<file path="config.mk">
export PLATFORM = ihp-sg13g2
export DESIGN_NAME = step_sequencer_flat
export DESIGN_NICKNAME = d
export VERILOG_FILES = /design/src/rtl/step_seq_pkg.sv /design/src/rtl/step_sequencer_if.sv /design/src/rtl/step_timer.sv /design/src/rtl/step_sequencer.sv /design/src/flat_wrapper.sv
export SDC_FILE = /design/constraint.sdc
export NUM_CORES = 1
export LEC_CHECK = 0
export BUFFER_PORTS_ARGS = -buffer_cell sg13g2_buf_2
export CAP_MARGIN = 40
export CORE_ASPECT_RATIO = 1.4
export CORE_UTILIZATION = 47
export CTS_CLUSTER_SIZE = 8
export DETAILED_ROUTE_END_ITERATION = 8
export PLACE_DENSITY = 0.71
export SETUP_SLACK_MARGIN = 0.02
export SYNTH_ARGS = -nofsm -noshare
export SYNTH_HDL_FRONTEND = slang
export SYNTH_HIERARCHICAL = 1
export SYNTH_SLANG_ARGS = --single-unit
</file>
<file path="constraint.sdc">
create_clock -name clk -period 1.4 [get_ports clk]
set_input_delay 0.14 -clock clk [delete_from_list [all_inputs] [get_ports clk]]
set_output_delay 0.14 -clock clk [all_outputs]
set_load 0.05 [all_outputs]
</file>
<file path="src/rtl/step_seq_pkg.sv">
// Shared types and constants for the step sequencer.
// STEP_SEQ_HALF_STEP_EN selects the 8-entry half-step table instead of full-step.
package step_seq_pkg;

  typedef enum logic [1:0] {
    IDLE,
    RUN,
    DONE
  } state_t;

  localparam int unsigned CNT_W = 8;

  localparam logic [3:0] FULL_TABLE [4] = '{4'b0011, 4'b0110, 4'b1100, 4'b1001};
  localparam logic [3:0] HALF_TABLE [8] = '{4'b0001, 4'b0011, 4'b0010, 4'b0110,
                                           4'b0100, 4'b1100, 4'b1000, 4'b1001};

`ifdef STEP_SEQ_HALF_STEP_EN
  localparam int unsigned TBL_LEN = 8;
  localparam int unsigned IDX_W   = 3;
`else
  localparam int unsigned TBL_LEN = 4;
  localparam int unsigned IDX_W   = 2;
`endif

  function automatic logic [3:0] phase_lut(input logic [IDX_W-1:0] idx);
    if (TBL_LEN == 8) return HALF_TABLE[3'(idx)];
    else              return FULL_TABLE[2'(idx)];
  endfunction

endpackage

</file>
<file path="src/rtl/step_sequencer_if.sv">
// Command/status bundle between the control datapath and the step sequencer.
interface step_sequencer_if;

  logic                                      start;
  logic signed [step_seq_pkg::CNT_W-1:0]     steps;
  logic                                      abort;
  logic                                      busy;
  logic                                      done;
  logic                                      step_pulse;
  logic        [3:0]                         phase;
  logic signed [step_seq_pkg::CNT_W-1:0]     remaining;
  logic                                      negative;
  logic                                      positive;
  logic                                      zero;

  modport master (
    output start, steps, abort,
    input  busy, done, step_pulse, phase, remaining, negative, positive, zero
  );

  modport slave (
    input  start, steps, abort,
    output busy, done, step_pulse, phase, remaining, negative, positive, zero
  );

endinterface

</file>
<file path="src/rtl/step_timer.sv">
// Step-interval divider: counts 0..STEP_PERIOD-1 while enabled, tick on the last count.
module step_timer #(
  parameter int unsigned STEP_PERIOD = 16,
  parameter int unsigned DIV_W       = 16
) (
  input  logic clk,
  input  logic reset_n,
  input  logic i_clear,
  input  logic i_enable,
  output logic o_tick
);

  logic [DIV_W-1:0] r_div;

  assign o_tick = (r_div == DIV_W'(STEP_PERIOD - 1));

  always_ff @(posedge clk) begin
    if (!reset_n || i_clear) begin
      r_div <= '0;
    end else if (i_enable) begin
      r_div <= o_tick ? '0 : r_div + DIV_W'(1);
    end
  end

endmodule

</file>
<file path="src/rtl/step_sequencer.sv">
// Signed step-count sequencer driving stepper coil phases at a fixed step rate.
// Build option STEP_SEQ_HALF_STEP_EN selects half-step phase sequencing.
module step_sequencer
  import step_seq_pkg::*;
#(
  parameter int unsigned STEP_PERIOD = 16,
  parameter int unsigned DIV_W       = 16
) (
  input  logic             clk,
  input  logic             reset_n,
  step_sequencer_if.slave  bus
);

  state_t                  r_state, w_state_nxt;
  logic signed [CNT_W-1:0] r_remaining, w_remaining_nxt, w_remaining_step;
  logic [IDX_W-1:0]        r_idx, w_idx_nxt;
  logic                    r_step_pulse, w_step_pulse_nxt;
  logic                    w_tick, w_timer_clear, w_timer_en;

  step_timer #(
    .STEP_PERIOD(STEP_PERIOD),
    .DIV_W      (DIV_W)
  ) u_timer (
    .clk     (clk),
    .reset_n (reset_n),
    .i_clear (w_timer_clear),
    .i_enable(w_timer_en),
    .o_tick  (w_tick)
  );

  // Remaining always moves toward zero, so -128 never overflows.
  assign w_remaining_step = r_remaining[CNT_W-1] ? r_remaining + CNT_W'(1)
                                                 : r_remaining - CNT_W'(1);

  always_comb begin
    w_state_nxt      = r_state;
    w_remaining_nxt  = r_remaining;
    w_idx_nxt        = r_idx;
    w_step_pulse_nxt = 1'b0;
    w_timer_clear    = 1'b1;
    w_timer_en       = 1'b0;
    case (r_state)
      IDLE: begin
        if (bus.start) begin
          w_remaining_nxt = bus.steps;
          w_state_nxt     = (bus.steps == '0) ? DONE : RUN;
        end
      end
      RUN: begin
        w_timer_clear = 1'b0;
        if (bus.abort) begin
          w_state_nxt = IDLE;
        end else begin
          w_timer_en = 1'b1;
          if (w_tick) begin
            w_step_pulse_nxt = 1'b1;
            w_remaining_nxt  = w_remaining_step;
            w_idx_nxt        = r_remaining[CNT_W-1] ? r_idx - IDX_W'(1) : r_idx + IDX_W'(1);
            if (w_remaining_step == '0) w_state_nxt = DONE;
          end
        end
      end
      DONE:    w_state_nxt = IDLE;
      default: w_state_nxt = IDLE;
    endcase
  end

  always_ff @(posedge clk) begin
    if (!reset_n) begin
      r_state      <= IDLE;
      r_remaining  <= '0;
      r_idx        <= '0;
      r_step_pulse <= 1'b0;
    end else begin
      r_state      <= w_state_nxt;
      r_remaining  <= w_remaining_nxt;
      r_idx        <= w_idx_nxt;
      r_step_pulse <= w_step_pulse_nxt;
    end
  end

  assign bus.busy       = (r_state == RUN);
  assign bus.done       = (r_state == DONE);
  assign bus.step_pulse = r_step_pulse;
  assign bus.phase      = phase_lut(r_idx);
  assign bus.remaining  = r_remaining;
  assign bus.negative   = r_remaining[CNT_W-1];
  assign bus.zero       = (r_remaining == '0);
  assign bus.positive   = !r_remaining[CNT_W-1] && (r_remaining != '0);

endmodule

</file>
<file path="src/flat_wrapper.sv">
// flat-port wrapper written by rule: the top's interface ports become plain ports
module step_sequencer_flat import step_seq_pkg::*;
#(
  parameter int unsigned STEP_PERIOD = 16,
  parameter int unsigned DIV_W       = 16
)
  (clk, reset_n, bus_start, bus_steps, bus_abort, bus_busy, bus_done, bus_step_pulse, bus_phase, bus_remaining, bus_negative, bus_positive, bus_zero);
  step_sequencer_if bus_i ();
  input  logic clk;
  input  logic reset_n;
  input wire logic [$bits(bus_i.start)-1:0] bus_start;
  input wire logic [$bits(bus_i.steps)-1:0] bus_steps;
  input wire logic [$bits(bus_i.abort)-1:0] bus_abort;
  output wire logic [$bits(bus_i.busy)-1:0] bus_busy;
  output wire logic [$bits(bus_i.done)-1:0] bus_done;
  output wire logic [$bits(bus_i.step_pulse)-1:0] bus_step_pulse;
  output wire logic [$bits(bus_i.phase)-1:0] bus_phase;
  output wire logic [$bits(bus_i.remaining)-1:0] bus_remaining;
  output wire logic [$bits(bus_i.negative)-1:0] bus_negative;
  output wire logic [$bits(bus_i.positive)-1:0] bus_positive;
  output wire logic [$bits(bus_i.zero)-1:0] bus_zero;
  assign bus_i.start = bus_start;
  assign bus_i.steps = bus_steps;
  assign bus_i.abort = bus_abort;
  assign bus_busy = bus_i.busy;
  assign bus_done = bus_i.done;
  assign bus_step_pulse = bus_i.step_pulse;
  assign bus_phase = bus_i.phase;
  assign bus_remaining = bus_i.remaining;
  assign bus_negative = bus_i.negative;
  assign bus_positive = bus_i.positive;
  assign bus_zero = bus_i.zero;
  step_sequencer #(.STEP_PERIOD(STEP_PERIOD), .DIV_W(DIV_W)) u_core (.clk(clk), .reset_n(reset_n), .bus(bus_i));
endmodule
</file>
==> summary.md <==
| Metric | Value |
|---|---|
| Status | `finished clean` |
| Hold crit path type | `input pin to flop` |
| Initial antenna violation count | `0` |
| Power Density | `465 mW/mm²` |
| H-tree Lvls | `3` |
| Mapped Area | `0.00330 mm²` |
| Worst path required time | `1.49 ns` |
| DP Cell Count | `296` |
| Fin cells | `314` |
| Area of the multi-input gates | `0.00172 mm²` |
| Final hold vios | `0` |
| Die area | `0.0142 mm²` |
| Synthesized flop and latch total | `29` |
| Final Max Tran Viols | `0` |
| Taps Inserted | `0` |
| Root Driver | `buf_4` |
| Initial core utilization | `49.8%` |
| Drt pass-1 iters | `4` |
| Critical Path Fanout Max | `6` |
| Multiplexer share of the synthesized area | `1.71%` |
| Metal3 wire len | `2.27 mm` |
| Wl on Metal2 | `3.93 mm` |
| Syn Area/Cell | `15.3 µm²` |
| Unrepaired setup endpoints after global routing | `true` |
| Routed wl Metal4 | `419 µm` |
| Worst Setup Start Kind | `flop` |
| Setup CP Type | `flop to flop` |
| GR Overflow Total | `0` |
| Number of diodes | `0` |
| Port buffer count | `29` |
| XOR/XNOR Fraction of Synth Area | `7.92%` |
| Hold Buf Count CTS | `0` |
| Fraction of layout cells with a size suffix above 1 | `18.2%` |
| Reg-to-reg startpoint | `u_core/u_timer/r_div[14]` |
| Sequential share of the synthesized area | `43.1%` |
| Layout fillers | `388` |
| DR WL/cell | `21.1 µm` |
| Final Skew | `0.00455 ns` |
| Fmax | `736 MHz` |
| Combinational family with the most area after synthesis | `simple AND/OR/NAND/NOR gates` |
| Die Ht | `134 µm` |
| # DRC | `0` |
| Via count | `1791` |
| Worst Path Arrival | `1.45 ns` |
| Flop2flop setup slack | `0.04 ns` |
| Largest net degree at the start of global routing | `9` |
| Nets | `325` |
| Vias in the first global route | `1675` |
| Max_cap viols | `0` |
| Reg2Reg Depth | `9` |
| HP Start | `reset_n` |
| Post-synthesis simple-gate area fraction | `29.4%` |
| Crit end category | `flop` |
| Core Region | `0.00662 mm²` |
| Rel. slew slack | `90.2%` |
| Compound-Gate Fraction of Synth Area | `11.9%` |
| YS warnings | `5` |
| Tcrit/Tclk final | `97.1%` |
| LEAKAGE | `167 nW` |
| Post-detail-place hpwl | `5.18 mm` |
| Detailed Route Iter0 Violations | `117` |
| Post-synthesis cell type count | `33` |
| Critical path endpoint | `u_core/bus.remaining[4]` |
| Post-route minimum period | `1.36 ns` |
| Worst slew pin tran | `0.245 ns` |
| IO Count | `30` |
| Area grow syn2layout | `26.7%` |
| Max-fanout violation count | `0` |
| First-pass GRT wire length | `10.4 mm` |
| Mapped Cells | `216` |
| Sink Count | `29` |
| FF-to-FF End | `u_core/bus.remaining[4]` |
| Clock tree buffer depth | `2` |
| CTS tree | `built` |
| Die span in x | `106 µm` |
| Row count | `25` |
| Max VDD drop | `3.82 mV` |
| Total Wirelength | `6.61 mm` |
| Fin util | `63.1%` |
| Worst Setup SP | `u_core/u_timer/r_div[14]` |
| Antenna Nets Post-Route | `0` |
| Clock latency on the worst-skew pair | `0.22 ns` |
| Via density | `5.70` |
| Count of final setup violators | `0` |
| CTS Buf Count | `9` |
| Reg area | `0.00142 mm²` |
| Gr usage total | `6.85%` |
| Gpl congestion | `0.450` |
| Clock-pin slew on the worst setup and hold paths | `0.04 ns` |
report_power, final:
part	total (mW)	internal [mW]	switching, mW
clock	0.444	0.241	0.203
sequential	1.17	1.15	0.0236
combinational	0.328	0.125	0.203
kinds of logic (layout without fill, tap and decap cells):
logic type             Yosys count  count (layout)
AO/OA/AOI/OAI                   39              39
flip-flops                      29              29
XOR/XNOR                        18              18
buffers and inverters           20              91
other                            2              29
AND/OR/NAND/NOR                105             105
multiplexers                     3               3
synthesized netlist by cell type, drive strengths merged:
| cell | count | share of area [%] |
|---|---|---|
| nor2 | 28 | 6.2 |
| mux2 | 3 | 1.7 |
| o21ai | 15 | 4.1 |
| tiehi | 2 | 0.44 |
| a221oi | 2 | 0.88 |
| buf | 9 | 3.7 |
| or3 | 1 | 0.39 |
| a22oi | 7 | 2.3 |
| nor2b | 2 | 0.55 |
| xnor2 | 13 | 5.7 |
| dfrbpq | 29 | 43 |
| nand4 | 3 | 0.99 |
| inv | 11 | 1.8 |
| nand3b | 3 | 1.2 |
| nor3 | 11 | 3.2 |
| a21o | 3 | 1.2 |
| and4 | 1 | 0.44 |
| nand2b | 7 | 1.9 |
| nand3 | 10 | 2.8 |
| and2 | 14 | 3.9 |
| nand2 | 12 | 2.6 |
| a21oi | 12 | 3.5 |
| or2 | 1 | 0.28 |
| and3 | 2 | 0.77 |
| nor4 | 10 | 4.3 |
| xor2 | 5 | 2.2 |
worst min path at each step:
stage / to / slack, ns / cells past startpoint
after detailed placement: u_core/r_idx[0] / 0.34 / 2
after global routing: u_core/bus.step_pulse / 0.13 / 2
final: u_core/bus.step_pulse / 0.13 / 2
after floorplan: u_core/bus.step_pulse / 0.23 / 1
after CTS: u_core/bus.step_pulse / 0.13 / 2
after global placement: u_core/u_timer/r_div[3] / 0.33 / 2
repair_timing:
item,in CTS,in global routing
setup buffers,7,2
pin swaps,3,14
endpoints found under the setup margin,5,11
resized for setup,3,12
worst max-delay path, stage by stage, from the launching register on:
cell	delay, ns
dfrbpq_2	0.19
nor4_2	0.15
nand3_1	0.14
nor4_2	0.15
nand3b_1	0.14
a21oi_2	0.11
buf_8	0.11
inv_1	0.05
o21ai_1	0.10
a21oi_1	0.09
cells in the final DEF, fill, tap and decap left out, types with 3 or more instances in the layout:
cell,Yosys,layout
and2_1,14,14
inv_1,11,14
buf_8,0,4
o21ai_1,15,15
tiehi,2,29
dfrbpq_1,29,27
nor3_1,10,10
nand3b_1,3,3
xnor2_1,13,13
a21oi_1,11,10
buf_2,2,31
a21o_1,3,3
nor4_2,3,6
nor4_1,7,4
nand3_1,10,10
nor2_1,28,27
nand2b_1,7,7
nand4_1,3,3
nand2_1,12,12
buf_4,2,9
xor2_1,5,5
buf_1,4,33
a22oi_1,7,7
sequential cells by signal (all words and copies together) (netlist names):
signal / count
u_core/bus.remaining: 8
u_core/bus.step_pulse: 1
u_core/r_idx: 2
u_core/r_state: 2
u_core/u_timer/r_div: 16
per-stage QoR:
stage               total power, mW  setup WS (ns)  setup TNS, ns  area, µm²  hold WS [ns]
CTS                            1.94         0.0240              0       4110         0.132
finish                         1.95         0.0404              0       4180         0.132
detailed placement             1.49        -0.0412        -0.0888       3890         0.340
global placement               1.48         0.0193              0       3890         0.331
global route                   2.03        -0.0588         -0.228       4180         0.133
floorplan                      1.41        -0.0475        -0.0824       3510         0.227
area by class of cell:
| type | count | area share, % |
|---|---|---|
| multi-input cells | 165 | 41.2 |
| inverters | 11 | 1.43 |
| tie cells | 29 | 5.03 |
| flip-flops and latches | 29 | 34.1 |
| clock buffers | 9 | 3.13 |
| repair buffers | 68 | 14.7 |
| clock inverters | 3 | 0.391 |
layer usage:
layer   up-vias  track usage, %  part of all wire [%]
Metal1      941               -                     -
Metal3       72            8.29                    34
Metal5        -               0                     0
Metal2      778            20.6                    59
Metal4        0               0                   6.3
Power figures use the tool's default switching activity.
